File: config.mk
export PLATFORM = asap7
export DESIGN_NAME = seq_mult_8b
export DESIGN_NICKNAME = d
export VERILOG_FILES = /design/src/rtl/seq_mult_8b_pkg.sv /design/src/rtl/adder_8b.sv /design/src/rtl/seq_mult_ctrl.sv /design/src/rtl/seq_mult_8b.sv
export SDC_FILE = /design/constraint.sdc
export NUM_CORES = 1
export LEC_CHECK = 0
export ABC_AREA = 1
export BUFFER_PORTS_ARGS = -buffer_cell BUFx4_ASAP7_75t_R
export CAP_MARGIN = 10
export CORE_MARGIN = 3
export CORE_UTILIZATION = 40
export CORNER = BC
export CTS_BUF_LIST = BUFx8_ASAP7_75t_R
export DETAILED_ROUTE_END_ITERATION = 12
export GPL_ROUTABILITY_DRIVEN = 0
export HOLD_SLACK_MARGIN = 3.0
export PLACE_DENSITY = 0.63
export SLEW_MARGIN = 15
export SYNTH_ARGS = -nofsm -noshare
export SYNTH_HDL_FRONTEND = slang
export SYNTH_SLANG_ARGS = --single-unit
File: constraint.sdc
# times in ps, capacitances in fF
create_clock -name clk -period 780 [get_ports clk]
set_input_delay 117 -clock clk [delete_from_list [all_inputs] [get_ports clk]]
set_output_delay 117 -clock clk [all_outputs]
set_load 2 [all_outputs]
File: src/rtl/seq_mult_8b_pkg.sv
// seq_mult_8b_pkg: shared definitions for the sequential 8x8 multiplier.
//   state_t   : controller state encoding. The ALU controller uses these names
//               for its stall logic, so the values are fixed.
//   COUNT_W   : width of the iteration counter.
//   ITER_LAST : counter value of the final iteration.
package seq_mult_8b_pkg;

  typedef enum logic [1:0] {
    ST_IDLE = 2'd0,
    ST_CALC = 2'd1,
    ST_DONE = 2'd2
  } state_t;

  localparam int unsigned    COUNT_W   = 3;
  localparam logic [COUNT_W-1:0] ITER_LAST = 3'd7;

endpackage : seq_mult_8b_pkg

File: src/rtl/adder_8b.sv
// adder_8b: 8-bit ripple-carry adder shared across the ALU datapath.
//   a, b : addends
//   cin  : carry in
//   sum  : 8-bit sum
//   cout : carry out
module adder_8b (
  input  logic [7:0] a,
  input  logic [7:0] b,
  input  logic       cin,
  output logic [7:0] sum,
  output logic       cout
);

  logic carry;

  // NOTE: every output of a combinational block gets a value on every path
  // before it is used, so no latch can be inferred.
  always_comb begin
    carry = cin;
    sum   = '0;
    for (int i = 0; i < 8; i++) begin
      sum[i] = a[i] ^ b[i] ^ carry;
      carry  = (a[i] & b[i]) | (carry & (a[i] ^ b[i]));
    end
    cout = carry;
  end

endmodule : adder_8b

File: src/rtl/seq_mult_ctrl.sv
// seq_mult_ctrl: FSM and iteration counter for the sequential multiplier.
//   clk, reset : clock and synchronous active-high reset
//   start      : multiply request, honoured only in IDLE
//   busy       : registered, high while in CALC
//   done       : registered, one-cycle pulse in DONE
//   load       : accept strobe (IDLE and start), datapath captures operands
//   step       : high in CALC, datapath performs one iteration
//   last       : high on the final iteration, datapath captures the product
module seq_mult_ctrl
  import seq_mult_8b_pkg::*;
(
  input  logic clk,
  input  logic reset,
  input  logic start,
  output logic busy,
  output logic done,
  output logic load,
  output logic step,
  output logic last
);

  state_t             state;
  logic [COUNT_W-1:0] count;

  // Strobes decode the state register only; start merely qualifies load.
  assign load = (state == ST_IDLE) && start;
  assign step = (state == ST_CALC);
  assign last = (state == ST_CALC) && (count == ITER_LAST);

  // NOTE: sequential state uses non-blocking assignments so every register
  // samples the pre-edge values of its neighbours.
  always_ff @(posedge clk) begin
    if (reset) begin
      state <= ST_IDLE;
      count <= '0;
      busy  <= 1'b0;
      done  <= 1'b0;
    end else begin
      case (state)
        ST_IDLE: begin
          done <= 1'b0;
          if (start) begin
            state <= ST_CALC;
            count <= '0;
            busy  <= 1'b1;
          end
        end
        ST_CALC: begin
          count <= count + 1'b1;
          if (count == ITER_LAST) begin
            state <= ST_DONE;
            busy  <= 1'b0;
            done  <= 1'b1;
          end
        end
        ST_DONE: begin
          // start is deliberately ignored here.
          state <= ST_IDLE;
          done  <= 1'b0;
        end
        default: begin
          // Encoding 2'd3 is unreachable; recover to IDLE.
          state <= ST_IDLE;
          busy  <= 1'b0;
          done  <= 1'b0;
        end
      endcase
    end
  end

endmodule : seq_mult_ctrl

File: src/rtl/seq_mult_8b.sv
// seq_mult_8b: unsigned 8x8 shift-and-add multiplier, one add per clock.
//   clk, reset   : clock and synchronous active-high reset
//   start        : multiply request, sampled only in IDLE
//   multiplicand : operand M, captured on the accepting edge
//   multiplier   : operand Q, captured on the accepting edge
//   busy         : high during the 8 iteration cycles
//   done         : one-cycle pulse when product becomes valid
//   product      : 16-bit registered result, held until next completion/reset
module seq_mult_8b
  import seq_mult_8b_pkg::*;
#(
  parameter int WIDTH = 8,
  parameter int ITER  = 8
) (
  input  logic                 clk,
  input  logic                 reset,
  input  logic                 start,
  input  logic [WIDTH-1:0]     multiplicand,
  input  logic [WIDTH-1:0]     multiplier,
  output logic                 busy,
  output logic                 done,
  output logic [2*WIDTH-1:0]   product
);

  // The datapath is hard-wired to adder_8b.
  if (WIDTH != 8 || ITER != WIDTH) begin : g_cfg_error
    $error("seq_mult_8b supports only WIDTH=8, ITER=8");
  end

  logic [7:0] a;      // accumulator
  logic [7:0] q;      // multiplier / low product bits
  logic [7:0] m;      // multiplicand
  logic       c;      // 9th accumulator bit
  logic       load;
  logic       step;
  logic       last;

  logic [7:0] add_sum;
  logic       add_cout;
  logic [7:0] s;
  logic       c_n;

  seq_mult_ctrl u_ctrl (
    .clk   (clk),
    .reset (reset),
    .start (start),
    .busy  (busy),
    .done  (done),
    .load  (load),
    .step  (step),
    .last  (last)
  );

  adder_8b u_add (
    .a    (a),
    .b    (m),
    .cin  (1'b0),
    .sum  (add_sum),
    .cout (add_cout)
  );

  // Partial-product select: add M only when the current multiplier bit is 1.
  always_comb begin
    if (q[0]) {c_n, s} = {add_cout, add_sum};
    else      {c_n, s} = {c, a};
  end

  // NOTE: all datapath registers are plain flops, so each gets an explicit
  // reset value; there is no storage array here that would need to skip it.
  always_ff @(posedge clk) begin
    if (reset) begin
      a       <= '0;
      q       <= '0;
      m       <= '0;
      c       <= 1'b0;
      product <= '0;
    end else if (load) begin
      m <= multiplicand;
      q <= multiplier;
      a <= '0;
      c <= 1'b0;
    end else if (step) begin
      // {C,A,Q} shifted right by one: the carry lands in A[7] and is cleared.
      a <= {c_n, s[7:1]};
      q <= {s[0], q[7:1]};
      c <= 1'b0;
      if (last) product <= {c_n, s, q[7:1]};
    end
  end

endmodule : seq_mult_8b
==> results.tsv, run 1 <==
stage	metric	value	unit
global_route	largest net degree at the start of global routing	22	
timing	actual slew at the worst max-slew pin	114.1	ps
timing	RSZ-0062 raised after global routing	no	
cells_and_area	Final #Nets	346	
cells_and_area	final std cell area, no fill	41.60	um2
clocking	Reg clk slew, reported paths	13	ps
routing	WL/cell	1.631	um
die	Core Box Area	86.75	um2
place	port bufs	36	
routing	vias	2172	
global_route	global-route wire length before repair	1051	um
place	placed wire-length estimate	504.9	um
status	status	completed	
power	Pint	134.1	uW
power	Comb power frac	13.5	%
die	# rows	34	
clocking	TritonCTS clock tree	built	
clocking	Clock Sinks	47	
power	Switching Share	26.75	%
clocking	Num CTS Buffers	5	
cells_and_area	Syn-to-layout area delta	14.62	%
cells_and_area	# diodes	0	
yosys	synthesized area	36.29	um2
routing	post-DR vias/cell	5.598	
power	Power Dens Cells	4401	nW/um2
routing	Final Routed Wirelength	633	um
timing	max frequency	3.082	GHz
worst_setup_path	critical path arrival	350	ps
routing	Pre-antenna DRT Iters	3	
yosys	number of synthesized register bits	47	
power	Net Switching	48.97	uW
worst_setup_path	CP Data Required Time	806	ps
global_route	total track usage	3.313	%
timing	Sum Neg Setup Slack	0	ps
timing	setup slack after layout	455.6	ps
routing	Final ANT Viol Nets	0	
worst_setup_path	CP startpoint kind	flop	
die	die area	241.0	um2
cells_and_area	Fill cells	479	
global_route	gr ovfl total	0	
worst_setup_path	slowest stage delay, CP	48	ps
yosys	Yosys warning count	1	
routing	number of DRC markers in iteration 0	23	
worst_setup_path	Top Family by Delay on Critical Path	adder cells	
yosys	Simple-Gate Fraction of Synth Area	20.25	%
timing	hold_ws	36.34	ps
yosys	Mapped Nets	319	
power	maximum VDD drop	1146	uV
hold_path	type of the worst min-delay path	reg -> reg	
power	Leakage	25.12	nW
job	max cap viols	0	
power	sequential power share	53.9	%
die	Chip Width	15.52	um
clocking	CTS H-tree lvls	2	
worst_setup_path	endpoint type of the worst setup path	flop	
die	Vert. Die Dim	15.52	um
timing	Worst Skew	2.561	ps
clocking	worst skew pair latency	37	ps
clocking	hold_buf cts	0	
yosys	post-synthesis sequential area ratio	37.77	%
clocking	CTS Root Cell	BUFx8	
worst_setup_path	most used cell along the critical path	FAx1	
clocking	clock buffer depth	2	
place	Area after DPL	40.61	um2
hold_path	worst hold stages	1	
yosys	xor/xnor share of the synthesized area	0.4419	%
yosys	Mapped Cells	293	
clocking	post-CTS sizing	0	
routing	# DRC	0	
timing	Rel. slew slack	64.33	%
timing	Min Clock Period, post-route	324.4	ps
cells_and_area	share of cells above drive strength 1	18.75	%
die	Top Ports	37	
power	Clock Power Share	32.7	%
yosys	Netlist cell types	24	
timing	Final Max Slew Viols	0	
die	initial core utilization	41.83	%
worst_setup_path	Critical Path, Cell by Cell	NOR2x1 -> FAx1 -> INVx1 -> FAx1 -> INVx1 -> FAx1 -> INVx1 -> FAx1 -> INVx1 -> FAx1 -> INVx1 -> FAx1 -> INVx1 -> FAx1 -> NOR2x1 -> AO21x1 -> NAND2x1 -> AOI21x1	
worst_setup_path	Crit Path Max Fanout	3	
yosys	syn avg cell area	0.1239	um2
worst_setup_path	CP Class	reg -> reg	
worst_setup_path	CP Depth	18	
worst_setup_path	worst reg2reg path depth	18	
timing	Setup Viol. Count Final	0	
clocking	setup bufs post-CTS	0	
yosys	complex-gate fraction of the synthesized area	26.64	%
yosys	synthesized-area fraction occupied by adder cells	3.937	%
yosys	largest family of logic cells by synthesized area	compound AO/OA/AOI/OAI gates	
worst_setup_path	Critical-path top delay cell	DFFHQNx1	
timing	final hold vios	0	
worst_setup_path	Buffers & Inverters on Critical Path	6	
timing	fin crit share	41.59	%
place	pre-CTS setup slack	447.9	ps
global_route	vias in the first global route	2113	
per-stage QoR:
stage / total power [mW] / instances / util, %
finish: 0.1831 / 388 / 47.95
global route: 0.1880 / 388 / 47.95
global placement: 0.1264 / 381 / 46.81
detailed placement: 0.1265 / 381 / 46.81
CTS: 0.1842 / 388 / 47.95
floorplan: 0.1218 / 293 / -
synthesized netlist by cell type:
| library cell | number | area share [%] |
|---|---|---|
| BUFx6f | 2 | 0.80 |
| NAND2x1 | 45 | 11 |
| FAx1 | 7 | 3.9 |
| AND4x1 | 6 | 1.7 |
| BUFx3 | 2 | 0.48 |
| NOR2x2 | 3 | 1.2 |
| BUFx2 | 12 | 2.4 |
| AND3x4 | 1 | 0.56 |
| OR2x2 | 1 | 0.24 |
| INVx4 | 1 | 0.24 |
| INVx2 | 2 | 0.32 |
| AOI22x1 | 1 | 0.40 |
| XOR2x2 | 1 | 0.44 |
| INVx3 | 4 | 0.80 |
| INVx1 | 49 | 5.9 |
| NOR2x1 | 20 | 4.8 |
| AO21x1 | 16 | 3.9 |
| AOI21x1 | 40 | 13 |
| AND2x2 | 1 | 0.24 |
| OAI21x1 | 27 | 8.7 |
| AND3x1 | 1 | 0.24 |
| DFFHQNx1 | 47 | 38 |
| NAND2x2 | 1 | 0.40 |
| OA21x2 | 3 | 0.84 |
cell families (layout without fill, tap and decap cells):
family	count (synthesis)	after routing
flops	47	47
fa+ha+maj	7	7
xor+xnor	1	1
compound gates	87	87
buf+inv	72	99
simple gates	79	79
routing by layer:
metal	GRT usage (%)	part of all wire, %	wire (um)
M2	8.015	45	287
M3	5.435	42	265
M4	1.272	7.3	46
M5	1.569	5.2	33
M6	0	0	0
M7	0	0	0
final cells by class:
type,instances,area [um2],share of cell area [%]
Inverter,56,2.639,6.344
Clock buffer,5,0.8748,2.103
Clock inverter,2,0.1166,0.2804
Sequential cell,47,13.71,32.95
Tap cell,68,1.983,4.767
Timing Repair Buffer,36,3.674,8.833
Multi-Input combinational cell,174,18.60,44.72
sequential cells by signal (all words and copies together), names as in the netlist:
| signal | flops |
|---|---|
| u_ctrl.state | 2 |
| q | 8 |
| u_ctrl.count | 3 |
| u_ctrl.busy | 1 |
| product | 16 |
| m | 8 |
| a | 8 |
| u_ctrl.done | 1 |
placed cells by master (no fill, tap or decap), drive strengths merged:
cell,Yosys,final
INV,56,58
OAI21,27,27
NOR2,23,23
AOI22,1,1
NAND2,46,46
AND3,2,2
DFFHQN,47,47
AND4,6,6
XOR2,1,1
BUF,16,41
AO21,16,16
OR2,1,1
AND2,1,1
FA,7,7
AOI21,40,40
OA21,3,3
worst paths after layout:
check,startpoint,endpoint,slack [ps]
setup / recovery,m[0],product[14],456
hold / removal,m[1],m[1],36
setup reg to reg,m[0],product[14],456
hold reg to reg,m[1],m[1],36
power by group through the flow:
| stage | clock, mW | combinational, mW | sequential (mW) |
|---|---|---|---|
| floorplan | 0 | 0.0218 | 0.100 |
| detailed placement | 0 | 0.0249 | 0.102 |
| global route | 0.0631 | 0.0261 | 0.0988 |
| finish | 0.0598 | 0.0247 | 0.0986 |
| CTS | 0.0606 | 0.0249 | 0.0987 |
| global placement | 0 | 0.0249 | 0.101 |
No activity file was read; power rests on OpenSTA's default activity.
==> run 2: changes to the inputs <==
PLACE_DENSITY = 0.65   (was 0.63)
clock period = 260 ps   (was 780 ps; I/O delays follow)
==> run 2 against run 1 <==
  * The flow now finishes with violations (negative setup slack)
  * Cell count rose by 2.3%
  * Non-clock buffer count rose by 10
  * Power rose to 3.0 times the previous value
  * Cell area rose by 2.1%
  * Fmax barely moved
  * Worst hold slack got worse by 17 ps
  * Highest routed layer unchanged
==> results.tsv, run 2 (synthesis results as in run 1) <==
stage	metric	value	unit	change
timing	Final Max Slew Viols	0		unchanged
worst_setup_path	CP startpoint kind	flop		unchanged
worst_setup_path	CP Class	reg -> reg		unchanged
worst_setup_path	critical path arrival	349	ps	was 350 ps
cells_and_area	Core Util, Final	48.97	%	was 47.95%
die	# rows	34		unchanged
timing	max frequency	3.084	GHz	was 3.082 GHz
timing	final hold vios	0		unchanged
timing	Min Clock Period, post-route	324.2	ps	was 324.4 ps
timing	setup slack after layout	-64.24	ps	was 455.6 ps
timing	RSZ-0062 raised after global routing	yes		was no
clocking	clock buffer depth	2		unchanged
clocking	hold_buf cts	0		unchanged
cells_and_area	commonest non-fill, non-tap cells in the layout	INVx1 (50), DFFHQNx1 (47), NAND2x1 (45)		unchanged
routing	WL/cell	1.660	um	was 1.631 um
cells_and_area	Syn-to-layout area delta	17.07	%	was 14.62%
clocking	Reg clk slew, reported paths	14	ps	was 13 ps
global_route	gr ovfl total	0		unchanged
cells_and_area	# diodes	0		unchanged
status	status	finished with violations		was completed
timing	Rel. slew slack	66.43	%	was 64.33%
status	failing checks	negative setup slack		
routing	M4 wire length	59	um	was 46 um
routing	post-DR vias/cell	5.700		was 5.598
die	Vert. Die Dim	15.52	um	unchanged
hold_path	type of the worst min-delay path	in -> reg		was reg -> reg
cells_and_area	Largest Register	product		unchanged
timing	fin crit share	124.7	%	was 41.59%
worst_setup_path	endpoint type of the worst setup path	flop		unchanged
global_route	largest net degree at the start of global routing	21		was 22
timing	Setup Viol. Count Final	8		was 0
die	die area	241.0	um2	unchanged
cells_and_area	fin cells	397		was 388
power	Leakage	26.29	nW	was 25.12 nW
timing	Worst Skew	2.282	ps	was 2.561 ps
global_route	total track usage	3.378	%	was 3.313%
place	placed wire-length estimate	533.5	um	was 504.9 um
clocking	CTS Root Cell	BUFx8		unchanged
clocking	worst skew pair latency	37	ps	about the same
clocking	Clock Sinks	47		unchanged
place	placed insts	391		was 381
power	maximum VDD drop	3212	uV	was 1146 uV
place	port bufs	36		unchanged
worst_setup_path	Crit Path Max Fanout	2		was 3
cells_and_area	max reg flops	16		unchanged
routing	# DRC	0		unchanged
die	Core Box Area	86.75	um2	unchanged
timing	actual slew at the worst max-slew pin	107.4	ps	was 114.1 ps
global_route	vias in the first global route	2153		was 2113
clocking	TritonCTS clock tree	built		unchanged
routing	M2 wire length	269	um	was 287 um
cells_and_area	Final #Nets	356		was 346
global_route	global-route wire length before repair	1059	um	was 1051 um
routing	vias	2263		was 2172
die	Top Ports	37		unchanged
die	initial core utilization	41.83	%	unchanged
worst_setup_path	CP Data Required Time	285	ps	was 806 ps
routing	Final Routed Wirelength	659	um	was 633 um
routing	Final ANT Viol Nets	0		unchanged
routing	number of DRC markers in iteration 0	43		was 23
power	Power Dens Cells	12910	nW/um2	was 4401 nW/um2
die	Chip Width	15.52	um	unchanged
routing	Pre-antenna DRT Iters	3		unchanged
cells_and_area	most common cell after layout, fill and taps aside	INVx1		unchanged
clocking	CTS H-tree lvls	2		unchanged
clocking	Num CTS Buffers	5		unchanged
cells_and_area	share of cells above drive strength 1	21.58	%	was 18.75%
job	max cap viols	0		unchanged
routing	M3 WL	289	um	was 265 um
## run 2: what timing repair did
action                     4_1_cts  5_1_grt
resized for setup                1        1
setup endpoints to repair        8        8
pin swaps                        3        6
setup buffers                    0        0
gates cloned                     0        0
hold endpoints to repair         0        0
## run 2: path summary, 6_finish.rpt
path | start | end | slack, ps | cells after the start
setup / recovery | m[0] | product[14] | -64 | 18
setup reg to reg | m[0] | product[14] | -64 | 18
hold / removal | multiplicand[6] | m[6] | 19 | 3
hold reg to reg | m[6] | m[6] | 36 | 1
## run 2: worst max-delay path, stage by stage (launching register included)
cell and delay, ps:
DFFHQNx1 41, NOR2x1 14, FAx1 17, INVx1 12, FAx1 16, INVx1 12
FAx1 17, INVx1 12, FAx1 17, INVx1 12, FAx1 17, INVx1 12
FAx1 17, INVx1 13, FAx1 36, NOR2x1 10, AO21x1 18, NAND2x1 9
AOI21x1 9
## run 2: per-layer routing
layer / vias to the layer above / global-route usage [%] / part of all wire [%]
M1: 966 / - / -
M6: 0 / 0 / 0
M7: - / 0 / 0
M4: 27 / 1.336 / 9.0
M3: 75 / 5.947 / 44
M5: 0 / 1.667 / 6.1
M2: 1195 / 7.616 / 41
## run 2: cell type report
type                       count  area, um2
fill                         452      44.26
multi-input combinational    174      18.63
sequential                    47      13.71
timing repair buffer          46      4.607
inverter                      56      2.639
tap                           68      1.983
clock buffer                   5     0.8748
clock inverter                 1    0.04374
## run 2: where the power goes
part	internal [mW]	total (mW)	switching, mW
logic	0.0309	0.0810	0.0501
clock network	0.0884	0.174	0.0854
registers	0.285	0.294	0.00901
## run 2: stage by stage
step | TNS, ps | area (um2) | worst slack, ps | hold WS (ps) | power [mW]
CTS | -265.8 | 42.47 | -62.55 | 19.58 | 0.5534
global route | -362.1 | 42.49 | -79.00 | 17.68 | 0.5633
finish | -267.8 | 42.49 | -64.24 | 19.26 | 0.5485
floorplan | -220.1 | 36.29 | -57.56 | 35.13 | 0.3653
detailed placement | -300.6 | 41.54 | -67.37 | 36.45 | 0.3839
global placement | -263.5 | 41.54 | -62.64 | 36.07 | 0.3834
==> run 3: changes to the inputs <==
CORE_ASPECT_RATIO = 0.9   (was unset)
PLACE_DENSITY = 0.63   (was 0.65)
clock period = 355 ps   (was 260 ps; I/O delays follow)
==> run 3 against run 2 <==
  * The run now ends clean
  * Sequential power down 27%
  * Fmax down 0.76%
  * Die area about the same
  * Worst hold slack better by 15 ps
  * Global-route usage about the same
  * Setup slack better by 93 ps
  * Combinational power down 32%
  * Utilization down 0.53 points
  * Register-to-register slack better by 93 ps
==> results.tsv, run 3 (synthesis results as in run 1) <==
stage	metric	value	unit	change
timing	actual slew at the worst max-slew pin	105.8	ps	was 107.4 ps
hold_path	worst hold start	multiplicand[0]		was multiplicand[6]
routing	number of DRC markers in iteration 0	60		was 43
place	Area after DPL	40.58	um2	was 41.54 um2
clocking	post-CTS sizing	0		was 1
routing	vias	2253		was 2263
clocking	setup bufs post-CTS	0		unchanged
power	Pint	308.9	uW	was 403.9 uW
power	Leakage	25.51	nW	was 26.29 nW
cells_and_area	Largest Register	product		unchanged
timing	Sum Neg Setup Slack	0	ps	was -267.8 ps
power	sequential power share	51.0	%	was 53.5%
global_route	total track usage	3.399	%	was 3.378%
global_route	gr ovfl total	0		unchanged
routing	post-DR vias/cell	5.837		was 5.700
worst_setup_path	RR Startpoint	m[0]		unchanged
cells_and_area	share of cells above drive strength 1	19.57	%	was 21.58%
die	die area	241.2	um2	was 241.0 um2
routing	# DRC	0		unchanged
worst_setup_path	Reg2Reg Setup Slack	28	ps	was -64 ps
routing	Pre-antenna DRT Iters	2		was 3
timing	max frequency	3.061	GHz	was 3.084 GHz
cells_and_area	fin cells	386		was 397
global_route	vias in the first global route	2130		was 2153
worst_setup_path	critical path arrival	353	ps	was 349 ps
die	initial core utilization	42.04	%	was 41.83%
power	Switching Share	27.21	%	was 26.35%
cells_and_area	commonest non-fill, non-tap cells in the layout	INVx1 (49), DFFHQNx1 (47), NAND2x1 (45)		was INVx1 (50), DFFHQNx1 (47), NAND2x1 (45)
worst_setup_path	Crit Path Max Fanout	3		was 2
global_route	largest net degree at the start of global routing	22		was 21
worst_setup_path	CP Class	reg -> reg		unchanged
clocking	CTS H-tree lvls	2		unchanged
place	placed insts	378		was 391
die	Core Box Area	86.31	um2	was 86.75 um2
clocking	CTS Root Cell	BUFx8		unchanged
timing	Rel. slew slack	66.95	%	was 66.43%
timing	final hold vios	0		unchanged
clocking	Clock Sinks	47		unchanged
job	max cap viols	0		unchanged
worst_setup_path	CP startpoint	m[0]		unchanged
worst_setup_path	CP startpoint kind	flop		unchanged
timing	fin crit share	92.03	%	was 124.7%
timing	hold_ws	34.48	ps	was 19.26 ps
worst_setup_path	worst reg2reg path depth	18		unchanged
routing	Final ANT Viol Nets	0		unchanged
clocking	worst skew pair latency	37	ps	about the same
die	Vert. Die Dim	15.04	um	was 15.52 um
timing	Worst Skew	1.950	ps	was 2.282 ps
power	Tot Pwr	424.4	uW	was 548.5 uW
die	Chip Width	16.04	um	was 15.52 um
clocking	TritonCTS clock tree	built		unchanged
routing	WL/cell	1.715	um	was 1.660 um
timing	Final Max Slew Viols	0		unchanged
status	status	completed		was finished with violations
power	Comb power frac	12.9	%	was 14.8%
worst_setup_path	CP Data Required Time	381	ps	was 285 ps
power	Clock Power Share	36.1	%	was 31.7%
timing	Min Clock Period, post-route	326.7	ps	was 324.2 ps
hold_path	worst hold stages	3		unchanged
die	# rows	32		was 34
global_route	global-route wire length before repair	1067	um	was 1059 um
clocking	hold_buf cts	0		unchanged
timing	Setup Viol. Count Final	0		was 8
hold_path	type of the worst min-delay path	in -> reg		unchanged
power	Power Dens Cells	10150	nW/um2	was 12910 nW/um2
die	Top Ports	37		unchanged
cells_and_area	Syn-to-layout area delta	15.23	%	was 17.07%
cells_and_area	Final #Nets	347		was 356
cells_and_area	# diodes	0		unchanged
place	port bufs	36		unchanged
clocking	Num CTS Buffers	5		unchanged
cells_and_area	most common cell after layout, fill and taps aside	INVx1		unchanged
cells_and_area	max reg flops	16		unchanged
worst_setup_path	endpoint type of the worst setup path	flop		unchanged
routing	Final Routed Wirelength	662	um	was 659 um
power	maximum VDD drop	2963	uV	was 3212 uV
worst_setup_path	reg2reg end	product[14]		unchanged
timing	RSZ-0062 raised after global routing	no		was yes
place	placed wire-length estimate	523.1	um	was 533.5 um
clocking	clock buffer depth	2		unchanged
clocking	Reg clk slew, reported paths	13	ps	was 14 ps
power	Net Switching	115.5	uW	was 144.5 uW
hold_path	worst hold endpoint	m[0]		was m[6]
cells_and_area	final std cell area, no fill	41.82	um2	was 42.49 um2
-- run 3: routing by layer --
layer / track usage, % / wire length [um] / vias up
M1: - / - / 950
M2: 8.311 / 308 / 1191
M3: 5.239 / 258 / 86
M4: 1.915 / 59 / 26
M5: 1.282 / 34 / 0
M6: 0 / 0 / 0
M7: 0 / 0 / -
-- run 3: how the worst max path moves through the flow --
stage	cells past startpoint	to
3_3_place_gp	18	product[14]
2_1_floorplan	18	product[14]
5_1_grt	18	a[6]
4_1_cts	18	product[14]
3_5_place_dp	18	product[14]
6_report	18	product[14]
-- run 3: cell type report --
class	count	area, um2
timing repair buffer	37	3.762
clock buffer	6	1.050
clock inverter	2	0.1895
fill	444	44.50
multi-input combinational	174	18.60
inverter	56	2.639
sequential	47	13.71
tap	64	1.866
-- run 3: power groups by stage --
stage	registers, mW	logic (mW)	clock network [mW]
4_1_cts	0.217	0.0551	0.156
3_5_place_dp	0.223	0.0550	0
3_3_place_gp	0.223	0.0550	0
5_1_grt	0.217	0.0575	0.160
6_report	0.216	0.0547	0.153
2_1_floorplan	0.220	0.0478	0
-- run 3: metrics by stage --
stage	worst slack, ps	utilization (%)
finish	28.28	48.45
global route	10.78	48.45
CTS	26.62	48.45
detailed placement	21.66	47.01
global placement	24.99	47.01
floorplan	37.30	-
-- run 3: critical path: stages, from the launching register on --
cell and delay, ps:
DFFHQNx1 48, NOR2x1 15, FAx1 18, INVx1 12
FAx1 16, INVx1 12, FAx1 16, INVx1 12
FAx1 16, INVx1 12, FAx1 16, INVx1 12
FAx1 16, INVx1 12, FAx1 34, NOR2x1 10
AO21x1 18, NAND2x1 9, AOI21x1 9
